--- src/rtl/apb3_master_fsm.sv ---
// AHB-to-APB3 bridge controller: wait states, slave-error to AHB ERROR response,
// access timeout and an optional one-deep posted-write slot.
module apb3_master_fsm #(
    parameter int unsigned ADDR_W      = 32,
    parameter int unsigned DATA_W      = 32,
    parameter int unsigned NSLV        = 3,
    parameter int unsigned POSTED_WR   = 0,
    parameter int unsigned TIMEOUT_CYC = 16
) (
    input  logic              Hclk,
    input  logic              Hreset,
    input  logic              valid,
    input  logic              Hwrite,
    input  logic [ADDR_W-1:0] Haddr,
    input  logic [DATA_W-1:0] Hwdata,
    input  logic [NSLV-1:0]   tempselx,
    input  logic [DATA_W-1:0] Prdata,
    input  logic              Pready,
    input  logic              Pslverr,
    input  logic              err_clr,
    output logic [ADDR_W-1:0] Paddr,
    output logic [DATA_W-1:0] Pwdata,
    output logic              Pwrite,
    output logic [NSLV-1:0]   Pselx,
    output logic              Penable,
    output logic              Hreadyout,
    output logic              Hresp,
    output logic [DATA_W-1:0] Hrdata,
    output logic              Perr_sticky
);

    localparam int unsigned CNT_W = (TIMEOUT_CYC > 1) ? $clog2(TIMEOUT_CYC) : 1;

    typedef enum logic [2:0] {IDLE, WWAIT, SETUP, ACCESS, ERR1, ERR2} state_t;

    state_t            state;
    logic [NSLV-1:0]   sel_q;
    logic              gap;
    logic              pend_vld;
    logic              pend_wr;
    logic [ADDR_W-1:0] pend_addr;
    logic [NSLV-1:0]   pend_sel;
    logic [CNT_W-1:0]  cnt;

    logic tmo;
    logic done;
    logic err;
    logic posted;

    // A timeout behaves exactly like a completing transfer that reported an error.
    assign tmo    = (TIMEOUT_CYC != 0) && !Pready && (cnt == CNT_W'(TIMEOUT_CYC - 1));
    assign done   = Pready | tmo;
    assign err    = (Pready & Pslverr) | tmo;
    assign posted = (POSTED_WR != 0) && Pwrite;

    // {Hreadyout, Hresp} for the state being entered.
    function automatic logic [1:0] rsp(input state_t s);
        case (s)
            IDLE:    rsp = 2'b10;
            ERR2:    rsp = 2'b11;
            ERR1:    rsp = 2'b01;
            WWAIT:   rsp = {(POSTED_WR != 0), 1'b0};
            default: rsp = 2'b00;
        endcase
    endfunction

    always_ff @(posedge Hclk or posedge Hreset) begin
        if (Hreset) begin
            state       <= IDLE;
            sel_q       <= '0;
            gap         <= 1'b0;
            pend_vld    <= 1'b0;
            pend_wr     <= 1'b0;
            pend_addr   <= '0;
            pend_sel    <= '0;
            cnt         <= '0;
            Paddr       <= '0;
            Pwdata      <= '0;
            Pwrite      <= 1'b0;
            Pselx       <= '0;
            Penable     <= 1'b0;
            Hreadyout   <= 1'b1;
            Hresp       <= 1'b0;
            Hrdata      <= '0;
            Perr_sticky <= 1'b0;
        end else begin
            // A set later in this block overrides this clear.
            if (err_clr) Perr_sticky <= 1'b0;

            case (state)
                IDLE, ERR2: begin
                    if (valid) begin
                        Paddr  <= Haddr;
                        Pwrite <= Hwrite;
                        sel_q  <= tempselx;
                        if (tempselx == '0) begin
                            state               <= ERR1;
                            {Hreadyout, Hresp}  <= rsp(ERR1);
                        end else if (Hwrite) begin
                            state               <= WWAIT;
                            {Hreadyout, Hresp}  <= rsp(WWAIT);
                        end else begin
                            Pselx               <= tempselx;
                            state               <= SETUP;
                            {Hreadyout, Hresp}  <= rsp(SETUP);
                        end
                    end else begin
                        state              <= IDLE;
                        {Hreadyout, Hresp} <= rsp(IDLE);
                    end
                end

                WWAIT: begin
                    Pwdata             <= Hwdata;
                    Pselx              <= sel_q;
                    state              <= SETUP;
                    {Hreadyout, Hresp} <= rsp(SETUP);
                    if ((POSTED_WR != 0) && valid) begin
                        pend_vld  <= 1'b1;
                        pend_wr   <= Hwrite;
                        pend_addr <= Haddr;
                        pend_sel  <= tempselx;
                    end
                end

                SETUP: begin
                    cnt <= '0;
                    // After a pending reload the select stays low one cycle before the real SETUP.
                    if (gap) begin
                        gap   <= 1'b0;
                        Pselx <= sel_q;
                    end else begin
                        Penable            <= 1'b1;
                        state              <= ACCESS;
                        {Hreadyout, Hresp} <= rsp(ACCESS);
                    end
                end

                ACCESS: begin
                    if (!done) begin
                        cnt <= cnt + CNT_W'(1);
                    end else begin
                        Pselx   <= '0;
                        Penable <= 1'b0;
                        if (!Pwrite) Hrdata <= Prdata;
                        if (err && !posted) begin
                            state              <= ERR1;
                            {Hreadyout, Hresp} <= rsp(ERR1);
                        end else begin
                            if (err) Perr_sticky <= 1'b1;
                            if (pend_vld) begin
                                pend_vld <= 1'b0;
                                Paddr    <= pend_addr;
                                Pwrite   <= pend_wr;
                                sel_q    <= pend_sel;
                                if (pend_wr) Pwdata <= Hwdata;
                                if (pend_sel == '0) begin
                                    state              <= ERR1;
                                    {Hreadyout, Hresp} <= rsp(ERR1);
                                end else begin
                                    gap                <= 1'b1;
                                    state              <= SETUP;
                                    {Hreadyout, Hresp} <= rsp(SETUP);
                                end
                            end else begin
                                state              <= IDLE;
                                {Hreadyout, Hresp} <= rsp(IDLE);
                            end
                        end
                    end
                end

                ERR1: begin
                    state              <= ERR2;
                    {Hreadyout, Hresp} <= rsp(ERR2);
                end

                default: begin
                    state              <= IDLE;
                    {Hreadyout, Hresp} <= rsp(IDLE);
                end
            endcase
        end
    end

endmodule

--- config.mk ---
export PLATFORM = asap7
export DESIGN_NAME = apb3_master_fsm
export DESIGN_NICKNAME = d
export VERILOG_FILES = /design/src/rtl/apb3_master_fsm.sv
export SDC_FILE = /design/constraint.sdc
export NUM_CORES = 1
export LEC_CHECK = 0
export CORE_MARGIN = 0.5
export CORE_UTILIZATION = 65
export CORNER = TC
export CTS_CLUSTER_SIZE = 20
export DETAILED_ROUTE_END_ITERATION = 8
export DONT_BUFFER_PORTS = 1
export GPL_ROUTABILITY_DRIVEN = 0
export HOLD_SLACK_MARGIN = 15.0
export PLACE_DENSITY = 0.89
export SLEW_MARGIN = 20
export SYNTH_ARGS = -nofsm -noshare
export SYNTH_HDL_FRONTEND = slang
export SYNTH_SLANG_ARGS = --single-unit
--- constraint.sdc ---
# times in ps, capacitances in fF
create_clock -name Hclk -period 790 [get_ports Hclk]
set_input_delay 79 -clock Hclk [delete_from_list [all_inputs] [get_ports Hclk]]
set_output_delay 79 -clock Hclk [all_outputs]
set_load 2 [all_outputs]
## Word level (Yosys, flattened, before mapping)

Cells that the tools add are included.

- Equal/unequal tests: 12
- Bitwise logic cells: 6
- Add/sub/neg operators: 1
- Muxes and demuxes: 30
- Reductions and logical operators: 14

Operators by type and width:

| operator | number |
|---|---|
| $mux 32 | 2 |
| $mux 3 | 10 |
| $pmux 3 s5 | 1 |
| $ne 2x2->1 const B | 6 |
| $mux 1 | 10 |
| $pmux 3 s3 | 1 |
| $pmux 4 s2 | 1 |
| $eq 3x2->1 const B | 2 |
| $eq 3x3->1 const B | 2 |
| $logic_not 3->1 | 2 |
| $pmux 1 s3 | 2 |
| $reduce_and 6->1 | 1 |
| $reduce_and 5->1 | 1 |
| $add 4x1->4 const B | 1 |
| $eq 4x4->1 const B | 1 |
| $mux 4 | 1 |
| $reduce_and 2->1 | 2 |
| $reduce_bool 2->1 | 2 |
| $reduce_bool 4->1 | 1 |
| $reduce_or 2->1 | 2 |
| $eq 3x1->1 const B | 1 |
| $not 1->1 | 3 |
| $reduce_and 3->1 | 1 |
| $mux 2 | 1 |
| other kinds (5) | 6 |

- Output and inout port bits: 104
- Bits of input ports: 106
- Bits in registers: 113

## Depth between registers and ports, before layout

Gate-level depths: netlist (run 1).

- Depth in word-level cells: 6
- Gate-level depth with buffers: 7

## Worst setup path before layout (run 1)

OpenSTA, ideal clock, no wires.

- Path type: register to register
- Start: register cnt[1]
- End: register Hrdata[10]
- Arrival time: 268.6 ps
- Stages on the path, launching flop included: 8
- Data required time: 771.2 ps
- Setup slack: 502.6 ps
- Library setup time: 18.8 ps
- Path through: DFFASRHQNx1 OR4x1 AND2x2 OR4x1 BUFx6f BUFx12f NAND2x1 OA21x2

- Longest elaborated chain between the ends: 4

RTL lines:

| item | RTL line | text |
|---|---|---|
| start, declared | 43 | `logic [CNT_W-1:0] cnt;` |
| start signal, assigned | 141 | `cnt <= cnt + CNT_W'(1);` |
| $eq 4x4->1 | 51 | `assign tmo = (TIMEOUT_CYC != 0) && !Pready && (cnt == CNT_W'(TIMEOUT_CYC - 1));` |
| $logic_and 1x1->1 | 51 |  |
| $or 1x1->1 | 52 | `assign done = Pready \| tmo;` |
| $reduce_and 3->1 (no line) | - |  |
| end signal, assigned | 145 | `if (!Pwrite) Hrdata <= Prdata;` |
| end, declared | 28 | `output logic [DATA_W-1:0] Hrdata,` |

Every way passes these cells.
A chain may end at the register's enable or synchronous reset.

## Final worst setup path (run 1)

- Start: register state[1]
- End: register Pwdata[20]

- Longest elaborated chain between the ends: 1

RTL lines:

| item | RTL line | text |
|---|---|---|
| start, declared | 36 | `state_t state;` |
| start signal, assigned | 69 | `state <= IDLE;` |
| start signal, assigned | 97 | `state <= ERR1;` |
| start signal, assigned | 100 | `state <= WWAIT;` |
| $eq 3x1->1 | 90 | `case (state)` |
| end signal, assigned | 114 | `Pwdata <= Hwdata;` |
| end signal, assigned | 156 | `if (pend_wr) Pwdata <= Hwdata;` |
| end, declared | 22 | `output logic [DATA_W-1:0] Pwdata,` |

Every way passes these cells.

==> results of run 1 <==
[metrics by stage]
step | utilization | hold slack, ps | std cells
floorplan | - | 55.49 | 622
global placement | 0.7080 | 58.04 | 675
detailed placement | 0.7106 | 58.66 | 677
CTS | 0.7608 | 15.02 | 744
global route | 0.7718 | 18.00 | 761
finish | 0.7718 | 22.44 | 761
[how the worst min path moves through the flow]
| stage | from | to | slack (ps) |
|---|---|---|---|
| 6_report | Pready | cnt[3] | 22 |
| 5_1_grt | Pready | cnt[3] | 18 |
| 4_1_cts | Prdata[25] | Hrdata[25] | 15 |
| 3_5_place_dp | cnt[3] | cnt[3] | 59 |
| 3_3_place_gp | cnt[3] | cnt[3] | 58 |
| 2_1_floorplan | cnt[3] | cnt[3] | 55 |
[cells in the final DEF (no fill, tap or decap), drive strengths merged]
| cell | netlist | routed |
|---|---|---|
| DFFASRHQN | 112 | 112 |
| OA21 | 109 | 109 |
| AOI211 | 1 | 1 |
| AND3 | 5 | 5 |
| OR5 | 1 | 1 |
| AO221 | 1 | 1 |
| OA22 | 1 | 1 |
| NOR3 | 1 | 1 |
| NAND2 | 45 | 45 |
| OR4 | 2 | 2 |
| BUF | 28 | 86 |
| OR3 | 5 | 5 |
| TIELO | 1 | 1 |
| NOR2 | 4 | 4 |
| OA211 | 1 | 1 |
| XNOR2 | 1 | 1 |
| AND2 | 2 | 2 |
| TIEHI | 1 | 112 |
| AO21 | 34 | 34 |
| OR2 | 34 | 34 |
| INV | 111 | 114 |
| AND4 | 3 | 3 |
| AND5 | 1 | 1 |
| AOI21 | 5 | 5 |
| AO32 | 2 | 2 |
[state kept, by name, indices dropped and copies added, names as in the netlist, 2 cells and up]
name,cells
state,2
Hrdata,32
Pselx,3
Paddr,32
sel_q,3
cnt,4
Pwdata,32
[kinds of logic after synthesis]
kind of cell | count (synthesis)
AOI/OAI and AO/OA | 154
buffers and inverters | 139
DFF | 112
and+or+nand+nor | 103
other | 2
xor gates and xnor gates | 1
[power groups by stage]
stage | Clock [mW] | Combinational [mW] | Sequential (mW)
after global placement | 0 | 0.354 | 0.340
after detailed placement | 0 | 0.364 | 0.342
after floorplan | 0 | 0.346 | 0.336
after global routing | 0.100 | 0.389 | 0.341
after CTS | 0.0951 | 0.370 | 0.336
final | 0.0945 | 0.373 | 0.337
[routing by layer]
metal | GRT usage | up-vias | wire, um
M1 | - | 1806 | -
M5 | 0.06256 | 0 | 124
M7 | 0 | - | 0
M3 | 0.2529 | 491 | 708
M2 | 0.2700 | 2642 | 413
M6 | 0 | 0 | 0
M4 | 0.04217 | 140 | 198
[final cells by class]
| cell class | count | area share |
|---|---|---|
| flip-flops and latches | 112 | 0.4886 |
| multi-input cells | 258 | 0.2862 |
| repair buffers | 73 | 0.06342 |
| tie cells | 113 | 0.05688 |
| inverters | 111 | 0.05638 |
| well taps | 78 | 0.02617 |
| clock buffers | 13 | 0.01963 |
| clock inverters | 3 | 0.002685 |
[repair_timing]
item | in CTS | in global routing
endpoints found under the setup margin | 0 | 0
hold buffers | 51 | 17
endpoints found under the hold margin | 51 | 17
==> results.toml, run 1 <==
[outcome]
status = "finished clean"

[power_and_ir_drop]
power.share.combinational = 0.464
ir_worst_vdd_mv = 4.610
p_switching_uw = 295.4
internal_power_uw = 509.1
p_seq_frac = 0.419
p_leak_nw = 54.66
pwr-share-clk = 0.117
total_power_uw = 804.5
sw_frac_of_total = 0.3672
power.density_nw_per_um2 = 9259

[synthesis]
synth_flop_cell = "DFFASRHQNx1"
syn_avg_cell_area_um2 = 0.1469
synth_area_leaders = "DFFASRHQNx1 (57%), OA21x2 (15%), INVx1 (6.4%)"
yosys.area_share.simple = 0.1227
syn_area_um2 = 75.07
synth_xor_area_frac = 0.002136
yosysSeqAreaShare = 0.5655
synthArstFlopShare = 1.000
ys_ff_latch = 112
synthDistinctLibCells = 30
synth-compound-area-share = 0.2064
synth_common_cells = "DFFASRHQNx1 (112), INVx1 (110), OA21x2 (109)"
syn_inst = 511
synth_comb_area_leader = "compound AO/OA/AOI/OAI gates"
synth-adder-area-share = 0
synthMostInstantiatedCell = "DFFASRHQNx1"
netlist.area_leader.share = 0.5655
synth_largest_area_cell = "DFFASRHQNx1"
synth-warning-count = 1

[floorplan]
num_rows = 39
io-pin-count = 210
die_height_um = 11.75
start_util = 0.6668
design.core.area_um2 = 112.6
die_width_um = 11.75
die_area_um2 = 138.0

[worst_setup_path]
max_stage_delay_ps = 118
crit_chain = "INVx1 -> OR3x1 -> BUFx3 -> INVx1 -> OA21x2"
cp-start-kind = "register"
critPathTopFamily = "buffers and inverters"
end_kind = "register"
r2r_slack_ps = 401
crit_end = "Pwdata[20]"
critPathMaxFanout = 36
cp.arrival_ps = 437
crit_path_top_delay_cell = "INVx1"
cp.depth = 5
critPathBufInv = 3
r2r_end = "Pwdata[20]"
crit_start = "state[1]"
worstSetupPathType = "register to register"
r2r_cells = 5
r2r_start = "state[1]"
crit_top_cell = "INVx1"
required_ps = 838

[drt]
wirelength_mm = 1.445
first_iter_violations = 158
firstDrtPassIters = 4
drtAntennaViolNets = 0
vias_per_cell = 6.674
vias = 5079
drc = 0
wire_per_inst_um = 1.899

[sta]
rsz0062_at_grt = "no"
fin_tns_setup_ps = 0
worst_pin_slew_ps = 232.9
slew_headroom = 0.2723
fmax_mhz = 2569
fin_crit_sh = 0.4927
slew_violations = 0
hold_violations = 0
finalSetupViolations = 0
fin_worst_skew_ps = 5.366
setup_ws_ps = 400.7
period_minus_slack_ps = 389.3

[clock_network]
cts_buffers = 9
clockBufferDepth = 2
cts.sinks = 112
cts_tree = "built"
clock_latency_ps = 66
cts_resized = 0
clk_pin_slew_ps = 30
root_buffer = "BUFx4"
postCtsSetupRepairBufs = 0
cts-htree-levels = 3

[final_layout]
multiInputGateArea_um2 = 24.87
finalInstanceArea_um2 = 86.90
layout.nets = 784
num-fill-cells = 496
diodes = 0
seqCellArea_um2 = 42.46
area_growth_pct = 15.75
drive_above_1_share = 0.3499

[min_path]
whs_path_depth = 2
min_path_type = "primary input to register"

[placed_design]
dp_slack_ps = 405.9
hpwl_um = 990.1
dpl_cell_area_um2 = 80.00
port_buffers = 0

[grt]
grt_max_degree = 72
grt_usage = 0.1257
grt_pass1_wl_mm = 2.233
grt_remaining_overflow = 0
grt_pass1_vias = 4715

[job]
max_cap_viol_count = 0
(Power assumes the default switching activity.)
==> inputs of run 2 (changes only) <==
ABC_AREA = 1   (was default)
CORE_UTILIZATION = 63   (was 65)
PLACE_DENSITY = 0.86   (was 0.89)
clock period = 400 ps   (was 790 ps; I/O delays follow)
==> run 2 against run 1 <==
Net effect:
- core utilization rose by 11 points
- fmax increased by 1.2%
- register-to-register slack worse by 390 ps
- clock-buffer cell count stayed put
- clock skew decreased by 0.36 ps
- flip-flop and latch count stayed put
- non-clock buffer count increased by 228
- via count rose by 36%
- setup slack lost 390 ps
==> results.toml, run 2 <==
[grt]
grt_usage = 0.1363
grt_remaining_overflow = 0
grt_pass1_vias = 5489
grt_max_degree = 48
use_m3 = 0.2992
grt_pass1_wl_mm = 2.578
grt_most_used_layer = "M3"
m2_usage = 0.2733
grt_use_m4 = 0.04712

[drt]
drc = 0
vias = 6892
wl_m3_mm = 1.196
m4WireLength_um = 307
wire_per_inst_um = 2.078
wirelength_mm = 2.169
m2_length_um = 555
firstDrtPassIters = 4
drtAntennaViolNets = 0
vias_per_cell = 6.602
first_iter_violations = 86

[placed_design]
dpl_cell_area_um2 = 85.22
dp_slack_ps = 40.83
hpwl_mm = 1.064
port_buffers = 0

[worst_setup_path]
cp.arrival_ps = 435
crit_top_cell = "NAND2x2"
crit_chain = "NAND2x2 -> NOR2x2 -> NAND2x2 -> INVx2 -> NOR2x2 -> NAND2x2 -> BUFx6f -> OAI21x1 -> BUFx2"
cp-start-kind = "register"
critPathTopFamily = "simple AND/OR/NAND/NOR gates"
crit_path_top_delay_cell = "DFFASRHQNx1"
end_kind = "register"
critPathMaxFanout = 18
worstSetupPathType = "register to register"
required_ps = 450
critPathBufInv = 3
max_stage_delay_ps = 100

[final_layout]
drive_above_1_share = 0.3836
diodes = 0
finalInstanceArea_um2 = 108.1
reg_top3 = "Hrdata: 32 flops, Paddr: 32 flops, Pwdata: 32 flops"
fin_util = 0.8778
final_cell_mix = "BUFx2 (290), INVx1 (145), DFFASRHQNx1 (112), TIEHIx1 (112), OAI21x1 (79)"
final_common_cell = "BUFx2"
layout.nets = 1063
area_growth_pct = 36.71

[floorplan]
design.core.area_um2 = 123.1
die_area_um2 = 148.9
io-pin-count = 210
start_util = 0.6421
die_height_um = 12.20
num_rows = 41
die_width_um = 12.20

[synthesis]
synth_largest_area_cell = "DFFASRHQNx1"
synthDistinctLibCells = 27
synth-warning-count = 1
netlist.area_leader.share = 0.5370
syn_avg_cell_area_um2 = 0.1402
synth_common_cells = "INVx1 (146), DFFASRHQNx1 (112), OAI21x1 (79)"
synthMostInstantiatedCell = "INVx1"
syn_area_um2 = 79.07
ys_ff_latch = 112
synth_flop_cell = "DFFASRHQNx1"
syn_inst = 564
synthArstFlopShare = 1.000
yosysSeqAreaShare = 0.5370
synth_area_leaders = "DFFASRHQNx1 (54%), OAI21x1 (12%), INVx1 (8.1%)"

[sta]
hold_violations = 0
fin_worst_skew_ps = 5.010
worst_pin_slew_ps = 169.8
rsz0062_at_grt = "no"
slew_violations = 0
period_minus_slack_ps = 384.5
fmax_mhz = 2601
fin_crit_sh = 0.9612
holdWs_ps = 16.50
fin_tns_setup_ps = 0
setup_ws_ps = 15.51
slew_headroom = 0.4694
finalSetupViolations = 0

[clock_network]
cts.sinks = 112
clockBufferDepth = 2
cts_buffers = 9
cts_tree = "built"
clk_pin_slew_ps = 32
root_buffer = "BUFx4"
clock_latency_ps = 66
cts-htree-levels = 3

[min_path]
min_path_type = "primary input to register"

[power_and_ir_drop]
internal_power_mw = 1.076
power.density_nw_per_um2 = 17810
p_seq_frac = 0.318
power.share.combinational = 0.589
ir_worst_vdd_mv = 12.14
pwr-share-clk = 0.094
p_switching_uw = 849.2
p_leak_nw = 72.10
sw_frac_of_total = 0.4411

[job]
max_cap_viol_count = 0

[outcome]
status = "finished clean"
## run 2: path summary, 6_finish.rpt
check                           from   endpoint  slack [ps]  cells after the start
min                        Haddr[14]  Paddr[14]          16                      5
min in group asynchronous     Hreset  Hreadyout          32                      5
min reg2reg                   cnt[3]     cnt[3]          59                      1
max in group asynchronous     Hreset  Paddr[30]         290                      5
max reg2reg                    Hresp  Paddr[29]          16                      9
max                            Hresp  Paddr[29]          16                      9
## run 2: power groups by stage
stage / combinational, mW / clock, mW / sequential, mW
6_report: 1.13 / 0.181 / 0.611
5_1_grt: 1.17 / 0.189 / 0.617
4_1_cts: 1.03 / 0.178 / 0.604
3_5_place_dp: 0.876 / 0 / 0.615
3_3_place_gp: 0.858 / 0 / 0.612
2_1_floorplan: 0.821 / 0 / 0.601
## run 2: metrics by stage
stage | power, mW | cells
2_1_floorplan | 1.422 | 675
3_3_place_gp | 1.469 | 739
3_5_place_dp | 1.490 | 739
4_1_cts | 1.809 | 907
5_1_grt | 1.978 | 1044
6_report | 1.925 | 1044
## run 2: kinds of logic after synthesis
group	Yosys count	synth area share
XOR/XNOR	1	0.002028
buffers and inverters	182	0.1186
other	2	0.001106
AO/OA/AOI/OAI	160	0.2121
flip-flops	112	0.5370
AND/OR/NAND/NOR	105	0.1259
adder cells (fa/ha/maj)	2	0.003319
## run 2: final cells by class
| type | instances | area, um2 |
|---|---|---|
| Tie cell | 113 | 4.943 |
| Clock inverter | 3 | 0.2916 |
| Timing Repair Buffer | 301 | 22.53 |
| Inverter | 152 | 6.823 |
| Fill cell | 415 | 15.05 |
| Tap cell | 82 | 2.391 |
| Sequential cell | 112 | 42.46 |
| Multi-Input combinational cell | 268 | 27.15 |
| Clock buffer | 13 | 1.516 |
## run 2: tightest hold or removal path, delay by kind of cell
| family | cells | cell delay, ps |
|---|---|---|
| buffers and inverters | 4 | 55 |
| AOI/OAI and AO/OA | 1 | 8 |
## run 2: repair_timing
item | CTS | global route
setup endpoints to repair | 0 | 0
hold buffers | 152 | 137
setup buffers | 0 | 0
hold endpoints to repair | 146 | 80
resized for setup | 0 | 0
## run 2: routing by layer
layer | share of wire | vias to the layer above
M6 | 0 | 0
M4 | 0.14 | 148
M3 | 0.55 | 820
M7 | 0 | -
M2 | 0.26 | 3531
M5 | 0.051 | 0
M1 | - | 2393
==> inputs of run 3 (changes only) <==
PLACE_DENSITY = 0.81   (was 0.86)
==> run 3 against run 2 <==
Net effect:
- clock power decreased by 5%
- wire length decreased by 0.32%
- hold slack improved by 0.99 ps
- sequential share of layout area increased by 0.21 points
- clock skew decreased by 0.35 ps
- power decreased by 1.0%
- register-to-register slack improved by 2 ps
- critical endpoint is now Paddr[18]
- sequential power about the same
==> results.toml, run 3 (synthesis results as in run 2) <==
[clock_network]
clk_pin_slew_ps = 32
clock_latency_ps = 66
cts_tree = "built"
cts-htree-levels = 3
root_buffer = "BUFx4"
cts_buffers = 9
clockBufferDepth = 2
cts.sinks = 112

[power_and_ir_drop]
total_power_mw = 1.905
ir_worst_vdd_mv = 14.27
pwr-share-clk = 0.090
sw_frac_of_total = 0.4438
p_leak_nw = 71.25
power.density_nw_per_um2 = 17720
p_seq_frac = 0.320
power.share.combinational = 0.590
p_switching_uw = 845.4
internal_power_mw = 1.059

[final_layout]
layout.nets = 1060
final_cell_mix = "BUFx2 (290), INVx1 (145), DFFASRHQNx1 (112), TIEHIx1 (112), OAI21x1 (79)"
area_growth_pct = 36.00
reg_top3 = "Hrdata: 32 flops, Paddr: 32 flops, Pwdata: 32 flops"
layout.cells.non_filler = 1040
diodes = 0
final_common_cell = "BUFx2"
drive_above_1_share = 0.3810

[floorplan]
die_area_um2 = 148.9
io-pin-count = 210
start_util = 0.6421
design.core.area_um2 = 123.1
die_width_um = 12.20
die_height_um = 12.20
num_rows = 41

[worst_setup_path]
cp.arrival_ps = 433
end_kind = "register"
cp-start-kind = "register"
required_ps = 450
max_stage_delay_ps = 100
worstSetupPathType = "register to register"
crit_chain = "NAND2x2 -> NOR2x2 -> NAND2x2 -> INVx2 -> NOR2x2 -> NAND2x2 -> BUFx6f -> OAI21x1 -> BUFx2"
crit_path_top_delay_cell = "DFFASRHQNx1"
crit_top_cell = "NAND2x2"
critPathMaxFanout = 17

[outcome]
status = "finished clean"

[sta]
fin_crit_sh = 0.9558
fin_worst_skew_ps = 4.660
slew_violations = 0
worst_pin_slew_ps = 140.3
fmax_mhz = 2616
finalSetupViolations = 0
rsz0062_at_grt = "no"
period_minus_slack_ps = 382.3
slew_headroom = 0.5614
fin_tns_setup_ps = 0
hold_violations = 0

[drt]
vias = 6879
wire_per_inst_um = 2.079
firstDrtPassIters = 4
drtAntennaViolNets = 0
wirelength_mm = 2.162
drc = 0
first_iter_violations = 178
vias_per_cell = 6.614

[min_path]
min_path_type = "primary input to register"

[grt]
grt_usage = 0.1387
grt_pass1_vias = 5669
grt_max_degree = 54
grt_pass1_wl_mm = 2.653
grt_remaining_overflow = 0

[job]
max_cap_viol_count = 0

[placed_design]
hpwl_mm = 1.027
port_buffers = 0
dp_cells = 737
[run 3: cell types whose count changed in the layout (fill, tap and decap cells not counted), sizes merged]
| cell | delta |
|---|---|
| BUF | -3 |
| INV | -1 |
[run 3: path summary, 6_finish.rpt]
| path | startpoint | to | slack (ps) | depth (start not counted) |
|---|---|---|---|---|
| max in group asynchronous | Hreset | cnt[0] | 269 | 5 |
| setup reg to reg | Hresp | Paddr[18] | 18 | 9 |
| hold reg to reg | cnt[3] | cnt[3] | 61 | 1 |
| min in group asynchronous | Hreset | Paddr[27] | 26 | 4 |
| setup / recovery | Hresp | Paddr[18] | 18 | 9 |
| hold / removal | Haddr[7] | Paddr[7] | 17 | 5 |
[run 3: cell type report]
| type | instances | area [um2] |
|---|---|---|
| sequential | 112 | 42.46 |
| multi-input combinational | 268 | 27.15 |
| timing repair buffer | 298 | 22.16 |
| fill | 424 | 15.62 |
| inverter | 152 | 6.823 |
| tie | 113 | 4.943 |
| tap | 82 | 2.391 |
| clock buffer | 13 | 1.443 |
| clock inverter | 2 | 0.1604 |
[run 3: power by group through the flow]
| stage | Clock (mW) | Combinational (mW) | Sequential (mW) |
|---|---|---|---|
| floorplan | 0 | 0.821 | 0.601 |
| global placement | 0 | 0.850 | 0.611 |
| detailed placement | 0 | 0.865 | 0.613 |
| CTS | 0.168 | 1.02 | 0.602 |
| global route | 0.180 | 1.16 | 0.615 |
| finish | 0.172 | 1.12 | 0.609 |
[run 3: metal layers]
layer | vias to the layer above | global-route usage | routed length (um)
M1 | 2386 | - | -
M2 | 3550 | 0.2742 | 566
M3 | 782 | 0.3023 | 1192
M4 | 159 | 0.05033 | 289
M5 | 2 | 0.05585 | 114
M6 | 0 | 0 | 0
M7 | - | 0 | 0
[run 3: what timing repair did]
item,in CTS,in global routing
endpoints found under the setup margin,0,0
hold buffers,152,136
hold endpoints to repair,161,134
setup buffers,0,0
resized for setup,0,0
[run 3: through the flow]
| step | setup slack [ps] | util | hold WS [ps] | area, um2 |
|---|---|---|---|---|
| 2_1_floorplan | 105.8 | - | 44.23 | 83.94 |
| 3_3_place_gp | 49.90 | 0.6897 | 44.52 | 84.93 |
| 3_5_place_dp | 42.41 | 0.6897 | 44.85 | 84.93 |
| 4_1_cts | 24.82 | 0.7927 | -26.43 | 97.61 |
| 5_1_grt | 5.135 | 0.8732 | 15.15 | 107.5 |
| 6_report | 17.67 | 0.8732 | 17.49 | 107.5 |
[run 3: worst max-delay path: cells and delay by family (launching register included)]
family          cells  cell delay, ps
simple gates        5             163
flops               1             100
buf+inv             3              79
compound gates      1              16
